`src/rtl/scroll_step_timer.sv`:
```
// Step timer for the 7-segment message scroller.
// A prescaler sets the step period, and each step event moves a wrapping step index up or down.
module scroll_step_timer #(
    parameter int TICK_DIV = 4194303,
    parameter int STEP_W   = 4,
    parameter int STEP_MAX = 15
) (
    input  logic              clk,
    input  logic              reset,
    input  logic              enable,
    input  logic              dir,
    input  logic              mode_oneshot,
    input  logic [1:0]        speed,
    input  logic              clear,
    output logic [STEP_W-1:0] step_count,
    output logic              tick,
    output logic              wrap,
    output logic              done
);

    localparam int PRE_W = $clog2(TICK_DIV + 1);
    localparam logic [PRE_W-1:0]  DIV = PRE_W'(TICK_DIV);
    localparam logic [STEP_W-1:0] MAX = STEP_W'(STEP_MAX);

    logic [PRE_W-1:0]  prescaler, prescaler_nxt, period_m1;
    logic [STEP_W-1:0] step_nxt;
    logic              tick_nxt, wrap_nxt, done_nxt;

    assign period_m1 = (DIV >> speed) - PRE_W'(1);

    // The >= compare means a shorter period set mid-count fires on the next edge instead of overrunning.
    always_comb begin
        prescaler_nxt = prescaler;
        step_nxt      = step_count;
        tick_nxt      = 1'b0;
        wrap_nxt      = 1'b0;
        done_nxt      = done;
        if (enable && !done) begin
            if (prescaler >= period_m1) begin
                prescaler_nxt = '0;
                tick_nxt      = 1'b1;
                if (!dir) begin
                    if (step_count < MAX) begin
                        step_nxt = step_count + STEP_W'(1);
                    end else if (!mode_oneshot) begin
                        step_nxt = '0;
                        wrap_nxt = 1'b1;
                    end
                    if (mode_oneshot && step_nxt == MAX) begin
                        done_nxt = 1'b1;
                    end
                end else begin
                    if (step_count != '0) begin
                        step_nxt = step_count - STEP_W'(1);
                    end else if (!mode_oneshot) begin
                        step_nxt = MAX;
                        wrap_nxt = 1'b1;
                    end
                    if (mode_oneshot && step_nxt == '0) begin
                        done_nxt = 1'b1;
                    end
                end
            end else begin
                prescaler_nxt = prescaler + PRE_W'(1);
            end
        end
        if (clear) begin
            prescaler_nxt = '0;
            step_nxt      = '0;
            tick_nxt      = 1'b0;
            wrap_nxt      = 1'b0;
            done_nxt      = 1'b0;
        end
    end

    always_ff @(posedge clk or negedge reset) begin
        if (!reset) begin
            prescaler  <= '0;
            step_count <= '0;
            tick       <= 1'b0;
            wrap       <= 1'b0;
            done       <= 1'b0;
        end else begin
            prescaler  <= prescaler_nxt;
            step_count <= step_nxt;
            tick       <= tick_nxt;
            wrap       <= wrap_nxt;
            done       <= done_nxt;
        end
    end

endmodule

```
`config.mk`:
```
export PLATFORM = ihp-sg13g2
export DESIGN_NAME = scroll_step_timer
export DESIGN_NICKNAME = d
export VERILOG_FILES = /design/src/rtl/scroll_step_timer.sv
export SDC_FILE = /design/constraint.sdc
export NUM_CORES = 1
export LEC_CHECK = 0
export ABC_CLOCK_PERIOD_IN_PS = 2330
export BUFFER_PORTS_ARGS = -buffer_cell sg13g2_buf_2
export CAP_MARGIN = 20
export CORE_MARGIN = 24
export CORE_UTILIZATION = 64
export DETAILED_ROUTE_END_ITERATION = 10
export GPL_TIMING_DRIVEN = 1
export PLACE_DENSITY = 0.9
export SLEW_MARGIN = 20
export SYNTH_ARGS = -nofsm -noshare
export SYNTH_HDL_FRONTEND = slang
export SYNTH_SLANG_ARGS = --single-unit
```
`constraint.sdc`:
```
create_clock -name clk -period 2.33 [get_ports clk]
set_input_delay 0.1165 -clock clk [delete_from_list [all_inputs] [get_ports clk]]
set_output_delay 0.1165 -clock clk [all_outputs]
set_load 0.02 [all_outputs]
```
## Word-level counts from Yosys, hierarchy flattened

Cells that the tools add are included.

| storage, ports and cells | value |
|---|---|
| bits in registers | 29 |
| input bits | 8 |
| output and inout port bits | 7 |
| word-level logic and storage cells | 58 |

| operators by class | value |
|---|---|
| add/subtract/negate cells | 4 |
| $lt $le $gt $ge | 2 |
| eq/ne operators | 2 |
| shifts and indexed selects | 1 |
| muxes and demuxes | 33 |
| reductions and logical operators | 11 |

Operators with widths:

| operator | number |
|---|---|
| 2-to-1 mux 22 bit | 3 |
| 2-to-1 mux 4 bit | 14 |
| adder 22 x 1 -> 22 bit (second input constant) | 1 |
| >= comparator 22 bit | 1 |
| >> shifter 22 x 2 -> 22 bit (first input constant) | 1 |
| subtractor 22 x 1 -> 22 bit (second input constant) | 1 |
| 2-to-1 mux 1 bit | 16 |
| adder 4 x 1 -> 4 bit (second input constant) | 1 |
| equality test 4 bit (second input constant) | 1 |
| zero test 4 bit | 1 |
| less-than comparator 4 bit (second input constant) | 1 |
| AND reduction 4 bit | 1 |
| nonzero test 2 bit | 2 |
| nonzero test 4 bit | 1 |
| subtractor 4 x 1 -> 4 bit (second input constant) | 1 |
| logical AND 1 bit | 3 |
| inequality test 3 x 1 -> 1 bit (second input constant) | 1 |
| nonzero test 3 bit | 1 |
| AND reduction 2 bit | 1 |
| zero test 1 bit | 1 |

## Logic depth before layout (Yosys ltp)

Gate-level depths: netlist (run 1).

| depth | value |
|---|---|
| depth in word-level cells | 12 |
| mapped depth | 6 |
| mapped depth without buffers | 5 |

## Worst setup path before layout (run 1)

OpenSTA, ideal clock, no wires.

| timing path | value |
|---|---|
| path type | reg2reg |
| from | register prescaler[18] |
| to | register step_count[1] |
| setup time | 0.122 ns |
| data arrival time | 1.202 ns |
| data required time | 2.208 ns |
| slack | 1.006 ns |
| cell stages (with the launch flop) | 6 |
| path buffers | 0 |
| period minus slack after synthesis | 1.324 ns |
| cell sequence | dfrbpq_1 nand4_1 nor4_1 a221oi_1 nor3_2 mux2_1 |

| on the way | value |
|---|---|
| word-level cells in the longest chain between the ends | 3 |

RTL lines:

| item | line | source |
|---|---|---|
| from (decl) | 25 | `logic [PRE_W-1:0] prescaler, prescaler_nxt, period_m1;` |
| from (signal assigned) | 84 | `prescaler <= prescaler_nxt;` |
| >= comparator 22 bit | 39 | `if (prescaler >= period_m1) begin` |
| nonzero test 2 bit (no source line) | - |  |
| AND reduction 2 bit (no source line) | - |  |
| to (signal assigned) | 85 | `step_count <= step_nxt;` |
| to (decl) | 15 | `output logic [STEP_W-1:0] step_count,` |

Every way passes these cells.
A chain may end at the register's enable or synchronous reset.

## Worst setup path in the final report (run 1)

Ends and elaborated chain as after synthesis.

==> run_results.csv, run 1 <==
group,metric,value,unit
run_status,run_status,"complete, no violations",
drt,wl_per_cell,24.45,µm
clock_tree,holdBufCountCts,0,
floorplanning,core,4801,µm²
synth,netlist_area,3188,µm²
floorplanning,rows,18,
synth,yosysWarnings,1,
global_routing,antenna_found_initial,0,
clock_tree,h-tree-depth,3,
critical_path,r2r_setup_slack,0.62,ns
critical_path,path_cells,"nand4_1, nor4_1, a221oi_1, nor3_2, buf_1, mux2_1",
drt,drt-vias-per-instance,7.128,
clock_tree,cts_tree,"built",
synth,synth_compound_area_share,12.24,%
drt,ant_nets,0,
sta,slew_violations,0,
critical_path,crit_end,"step_count[1]",
sta,hold_violations,0,
final_layout,antenna_cells,0,
drt,metal3_wirelength,2247,µm
final_layout,instances_no_fill,227,
global_routing,grt_overflow_total,0,
drt,drt-pass1-iter-count,4,
clock_tree,cts.sinks,29,
sta,min_period_over_period,73.58,%
sta,rsz0062_at_grt,"no",
final_layout,nets,234,
global_routing,grtUsageTotal,5.790,%
synth,postSynthCellCount,193,
floorplanning,tap-cell-count,0,
sta,tns,0,ns
synth,yosysMostFrequentCell,"dfrbpq_1",
sta,tightestPinTransition,0.4234,ns
critical_path,crit-reg2reg-capture,"step_count[1]",
synth,ys_top_cells_by_count,"dfrbpq_1, o21ai_1, a221oi_1, inv_1, nand3_1",
global_routing,grt_max_degree,9,
clock_tree,clock_latency,0.21,ns
drt,drc,0,
critical_path,crit_path_end_kind,"register",
synth,synth.avg_cell_area,16.52,µm²
final_layout,area_delta_synth_final,9.846,%
synth,synth_comb_area_leader,"simple AND/OR/NAND/NOR gates",
floorplanning,die_area,14060,µm²
critical_path,reg2reg_from,"prescaler[18]",
critical_path,slowest_delay,0.28,ns
clock_tree,cts_post_setup_buffers_inserted,0,
clock_tree,cts_buffers,9,
synth,synth.mux.area_fraction,2.277,%
synth,synth_area_leader_cell,"dfrbpq_1",
pwr,powerDensity,278.8,nW/µm²
floorplanning,die_h,118.6,µm
placed_design,hpwlAfterDp,4314,µm
synth,yosys.area_share.simple,31.19,%
placed_design,placed_area,3355,µm²
critical_path,crit_fanout,7,
sta,maxSlewHeadroom,83.11,%
sta,timing.hold.ws,0.1633,ns
sta,max_freq,583.3,MHz
placed_design,dp.cells,215,
sta,period_needed,1.714,ns
clock_tree,cts_buffer_depth,2,
final_layout,fin_area,3502,µm²
drt,vias,1618,
critical_path,reg2reg_depth,6,
critical_path,cp.required,2.42,ns
synth,yosysTopAreaCellShare,44.57,%
synth,synth_xor_area_share,5.464,%
floorplanning,io-pin-count,15,
sta,drv_fanout,0,
sta,finalClockSkew,0.004369,ns
floorplanning,start_util,66.40,%
drt,wl_metal2,2923,µm
placed_design,gp_congestion,0.4701,
synth,ys_seq_elements,29,
critical_path,cpMaxStageDelayCell,"nor3_2",
critical_path,path_class,"register to register",
synth,synth_ff_type,"dfrbpq_1",
floorplanning,die_w,118.6,µm
global_routing,grt_pass1_wl,9331,µm
flow_run,drv_cap,0,
sta,setup_viol,0,
synth,ys_seq_area_share,44.57,%
pwr,vdd_drop_max,2357,µV
critical_path,cp_data_arrival_time,1.81,ns
final_layout,drive_gt1_share,15.42,%
final_layout,post-route-util,72.94,%
clock_tree,clk_pin_slew,0.04,ns
hold_path,hold_path.class,"primary input to asynchronous set/reset pin",
drt,wirelength,5551,µm
placed_design,numPortBuffers,14,
drt,wl_metal4,379,µm
synth,yosysUniqueCellTypes,30,
synth,synth_nets,201,
critical_path,startpoint,"prescaler[18]",
global_routing,grt_pass1_vias,1517,
synth,synthTopCellsByArea,"dfrbpq_1, a221oi_1, nor3_2, o21ai_1, xor2_1",
pwr,power_leakage,99.52,nW
drt,drt-initial-drc-count,126,
critical_path,worst_setup_path_start_kind,"register",
clock_tree,root_buffer,"buf_4",
clock_tree,cts_resized,0,
==> per-layer routing <==
metal   track usage [%]  share of wire [%]  vias up
Metal4                0                6.8        0
Metal5                0                  0        -
Metal1                -                  -      800
Metal3            7.810                 40       84
Metal2            16.44                 53      734
==> layout by cell type, fill, tap and decap left out, drive strengths merged <==
| master | n |
|---|---|
| dfrbpq | 29 |
| a22oi | 1 |
| o21ai | 13 |
| mux2 | 4 |
| and3 | 6 |
| a21oi | 9 |
| and4 | 3 |
| xnor2 | 5 |
| nand3 | 11 |
| a221oi | 12 |
| nand2 | 9 |
| and2 | 5 |
| nor4 | 3 |
| nand2b | 5 |
| or3 | 7 |
| buf | 39 |
| nor2b | 5 |
| nand3b | 1 |
| xor2 | 7 |
| or4 | 2 |
| nor3 | 18 |
| nand4 | 7 |
| nor2 | 9 |
| inv | 14 |
| or2 | 3 |
==> flip-flops by register name (all words and copies together), names as in the netlist <==
| name | count |
|---|---|
| done | 1 |
| wrap | 1 |
| tick | 1 |
| prescaler | 22 |
| step_count | 4 |
==> logic make-up (layout without fill, tap and decap cells) <==
kind of cell | after synthesis | in the layout
and+or+nand+nor | 94 | 94
xor gates and xnor gates | 12 | 12
buffers and inverters | 19 | 53
AOI/OAI and AO/OA | 35 | 35
muxes | 4 | 4
DFF | 29 | 29
==> where the power goes <==
group,internal (mW),switching (mW)
sequential,0.675,0.00190
clock,0.145,0.117
combinational,0.0118,0.0256
total,0.832,0.144
==> worst min-delay path by stage <==
stage	depth (start not counted)	from	to	slack (ns)
6_report	1	reset	prescaler[4]	0.16
5_1_grt	1	reset	prescaler[4]	0.15
4_1_cts	1	reset	prescaler[4]	0.16
3_5_place_dp	2	prescaler[14]	prescaler[14]	0.30
3_3_place_gp	2	prescaler[14]	prescaler[14]	0.29
2_1_floorplan	0	reset	done	0.21
==> cell type report <==
type | count | area (µm²)
clock buffer | 9 | 130.6
timing repair buffer | 30 | 243.1
sequential | 29 | 1421
multi-input combinational | 145 | 1631
clock inverter | 3 | 16.33
inverter | 11 | 59.88
fill | 216 | 1299
==> critical path, delay by kind of cell, from the launching register on <==
kind	cells	cell delay, ns
compound gates	1	0.21
flops	1	0.22
simple gates	3	0.75
buf+inv	1	0.22
mux	1	0.19
==> per-stage QoR <==
step	worst slack, ns	total power [mW]
after global routing	0.5039	1.008
final	0.6156	0.9763
after floorplan	1.006	0.7026
after detailed placement	0.6848	0.7212
after global placement	0.8180	0.7190
after CTS	0.6674	0.9814
Power figures use the tool's default switching activity.
==> run 2, diff against run 1 <==
--- a/config.mk
+++ b/config.mk
@@ -5,14 +5,15 @@
 export SDC_FILE = /design/constraint.sdc
 export NUM_CORES = 1
 export LEC_CHECK = 0
-export ABC_CLOCK_PERIOD_IN_PS = 2330
+export ABC_AREA = 1
+export ABC_CLOCK_PERIOD_IN_PS = 1800
 export BUFFER_PORTS_ARGS = -buffer_cell sg13g2_buf_2
 export CAP_MARGIN = 20
 export CORE_MARGIN = 24
-export CORE_UTILIZATION = 64
+export CORE_UTILIZATION = 59
 export DETAILED_ROUTE_END_ITERATION = 10
 export GPL_TIMING_DRIVEN = 1
-export PLACE_DENSITY = 0.9
+export PLACE_DENSITY = 0.84
 export SLEW_MARGIN = 20
 export SYNTH_ARGS = -nofsm -noshare
 export SYNTH_HDL_FRONTEND = slang
==> constraint.sdc (replaced) <==
create_clock -name clk -period 1.8 [get_ports clk]
set_input_delay 0.09 -clock clk [delete_from_list [all_inputs] [get_ports clk]]
set_output_delay 0.09 -clock clk [all_outputs]
set_load 0.02 [all_outputs]
==> run 2 against run 1 <==
Clock power grew 29%; flip-flop and latch count is the same; global-route usage down 0.81 points; final cell count grew 12%; die area is 3.6% higher; final area fell by 3.0%; sequential share of layout area increased by 1.3 points; register-to-register slack lost 0.24 ns; count of clock-buffer cells in the layout did not move; via count decreased by 11%; clock skew decreased by 0.0015 ns; critical path type unchanged.
==> run_results.csv, run 2 <==
group,metric,value,unit
pwr,powerDensity,441.2,nW/µm²
synth,synth_nets,231,
global_routing,grt_pass1_vias,1494,
sta,timing.hold.ws,0.07277,ns
sta,slew_violations,0,
synth,ys_top_cells_by_count,"nand2_1, dfrbpq_1, nor2_1, inv_1, nor3_1",
pwr,seq_power_share,64.2,%
placed_design,dp.cells,243,
sta,tightestPinTransition,0.2267,ns
drt,ant_nets,0,
drt,wl_metal2,2495,µm
pwr,p_sw,302.3,µW
global_routing,grtUsageTotal,4.979,%
drt,wl_metal4,51,µm
pwr,power_frac_clock,22.5,%
floorplanning,tap-cell-count,0,
floorplanning,rows,18,
placed_design,hpwlAfterDp,3715,µm
drt,wl_per_cell,18.31,µm
final_layout,top_register,"prescaler",
clock_tree,clk_pin_slew,0.03,ns
pwr,combPwrFrac,13.3,%
synth,synth_area_leader_cell,"dfrbpq_1",
pwr,p_int,1.196,mW
final_layout,drive_gt1_share,20.39,%
synth,yosysWarnings,1,
global_routing,grt_pass1_wl,8100,µm
synth,netlist_area,3117,µm²
clock_tree,cts_buffer_depth,2,
clock_tree,cts_buffers,9,
sta,setup_ws,0.3757,ns
drt,wirelength,4668,µm
floorplanning,io-pin-count,15,
drt,drt-vias-per-instance,5.647,
synth,yosysMostFrequentCell,"nand2_1",
hold_path,hold-path-cell-count,3,
drt,vias,1440,
final_layout,reg_top3,"prescaler: 22 flops, step_count: 4 flops",
sta,drv_fanout,0,
pwr,total_power,1.499,mW
drt,metal3_wirelength,2120,µm
final_layout,antenna_cells,0,
clock_tree,holdBufCountCts,0,
synth,postSynthCellCount,223,
global_routing,grt_overflow_total,0,
placed_design,pre_cts_ws,0.3807,ns
pwr,sw_frac_of_total,20.17,%
sta,min_period_over_period,79.13,%
pwr,power_leakage,109.3,nW
placed_design,numPortBuffers,14,
clock_tree,h-tree-depth,3,
final_layout,instances_no_fill,255,
global_routing,antenna_found_initial,0,
hold_path,hold_path.class,"primary input to register",
critical_path,crit_fanout,8,
floorplanning,die_w,120.7,µm
flow_run,drv_cap,0,
clock_tree,clock_latency,0.21,ns
sta,hold_violations,0,
drt,drc,0,
final_layout,nets,262,
drt,drt-pass1-iter-count,4,
final_layout,post-route-util,68.87,%
pwr,vdd_drop_max,7109,µV
final_layout,final_cell_mix,"nand2_1, inv_1, dfrbpq_1",
sta,rsz0062_at_grt,"no",
clock_tree,cts_post_setup_buffers_inserted,0,
synth,ys_seq_area_share,45.58,%
critical_path,path_class,"register to register",
placed_design,placed_area,3250,µm²
synth,synthTopCellsByArea,"dfrbpq_1, nand2_1, nor2_1, inv_1, nor3_1",
sta,setup_viol,0,
final_layout,fin_area,3397,µm²
critical_path,r2r_setup_slack,0.38,ns
floorplanning,die_h,120.7,µm
sta,period_needed,1.424,ns
synth,ys_seq_elements,29,
final_layout,area_delta_synth_final,8.964,%
floorplanning,core,4932,µm²
critical_path,cp.required,1.89,ns
critical_path,cp_data_arrival_time,1.52,ns
placed_design,gp_congestion,0.4646,
floorplanning,die_area,14560,µm²
drt,drt-initial-drc-count,66,
clock_tree,root_buffer,"buf_4",
synth,yosysTopAreaCellShare,45.58,%
final_layout,largest_register_ffs,22,
global_routing,grt_max_degree,9,
synth,synth_ff_type,"dfrbpq_1",
critical_path,crit_path_end_kind,"register",
run_status,run_status,"complete, no violations",
synth,synth.avg_cell_area,13.98,µm²
critical_path,worst_setup_path_start_kind,"register",
sta,finalClockSkew,0.002886,ns
floorplanning,start_util,63.21,%
synth,yosysUniqueCellTypes,26,
critical_path,reg2reg_depth,14,
clock_tree,cts_tree,"built",
sta,maxSlewHeadroom,90.96,%
clock_tree,cts.sinks,29,
sta,max_freq,702.1,MHz
final_layout,final_common_cell,"nand2_1",
sta,tns,0,ns
clock_tree,cts_resized,0,
[run 2: cell types whose count changed after synthesis, sizes merged, moves of 7 or more]
cell / previous run / this run
or3: 7 / 0
a221oi: 12 / 0
inv: 11 / 28
nor2: 9 / 35
nor2b: 5 / 14
nand2: 9 / 55
[run 2: final cells by class]
cell class	count	area [µm²]
multi-input cells	164	1477
clock inverters	3	16.33
clock buffers	9	130.6
flip-flops and latches	29	1421
repair buffers	22	185.1
fillers	249	1535
inverters	28	166.9
[run 2: per-layer routing]
metal   vias to the layer above  share of wire [%]  global-route usage (%)
Metal1                      793                  -                       -
Metal2                      626                 53                   12.47
Metal3                       21                 45                   7.971
Metal4                        0                1.1                       0
Metal5                        -                  0                       0
[run 2: worst paths after layout]
| check | from | end |
|---|---|---|
| min reg2reg | prescaler[5] | prescaler[5] |
| max reg2reg | prescaler[17] | prescaler[6] |
| min in group asynchronous | reset | prescaler[17] |
| max in group asynchronous | reset | tick |
| min | mode_oneshot | wrap |
| max | prescaler[17] | prescaler[6] |
[run 2: critical path, cell delays in order (launching register included)]
cell,delay (ns)
dfrbpq_1,0.20
nand2_1,0.08
nor2_2,0.11
nand2_1,0.08
nor2b_2,0.06
nand2_2,0.07
nor2b_2,0.06
nor2b_1,0.05
nand2_2,0.03
nand2_2,0.07
nand2_2,0.05
nand2_2,0.12
inv_8,0.05
buf_1,0.19
nor3_1,0.07
[run 2: cells by family (layout without fill, tap and decap cells)]
| kind of cell | Yosys count | in the layout | share of synthesized area, % |
|---|---|---|---|
| XOR/XNOR | 3 | 3 | 1.397 |
| AND/OR/NAND/NOR | 138 | 138 | 39.12 |
| buffers and inverters | 30 | 62 | 7.043 |
| flip-flops | 29 | 29 | 45.58 |
| AO/OA/AOI/OAI | 23 | 23 | 6.865 |
[run 2: power by group through the flow]
stage | clock, mW | combinational (mW) | sequential (mW)
floorplan | 0 | 0.136 | 0.974
global placement | 0 | 0.199 | 0.969
detailed placement | 0 | 0.200 | 0.971
CTS | 0.346 | 0.201 | 0.961
global route | 0.369 | 0.231 | 0.967
finish | 0.337 | 0.200 | 0.962
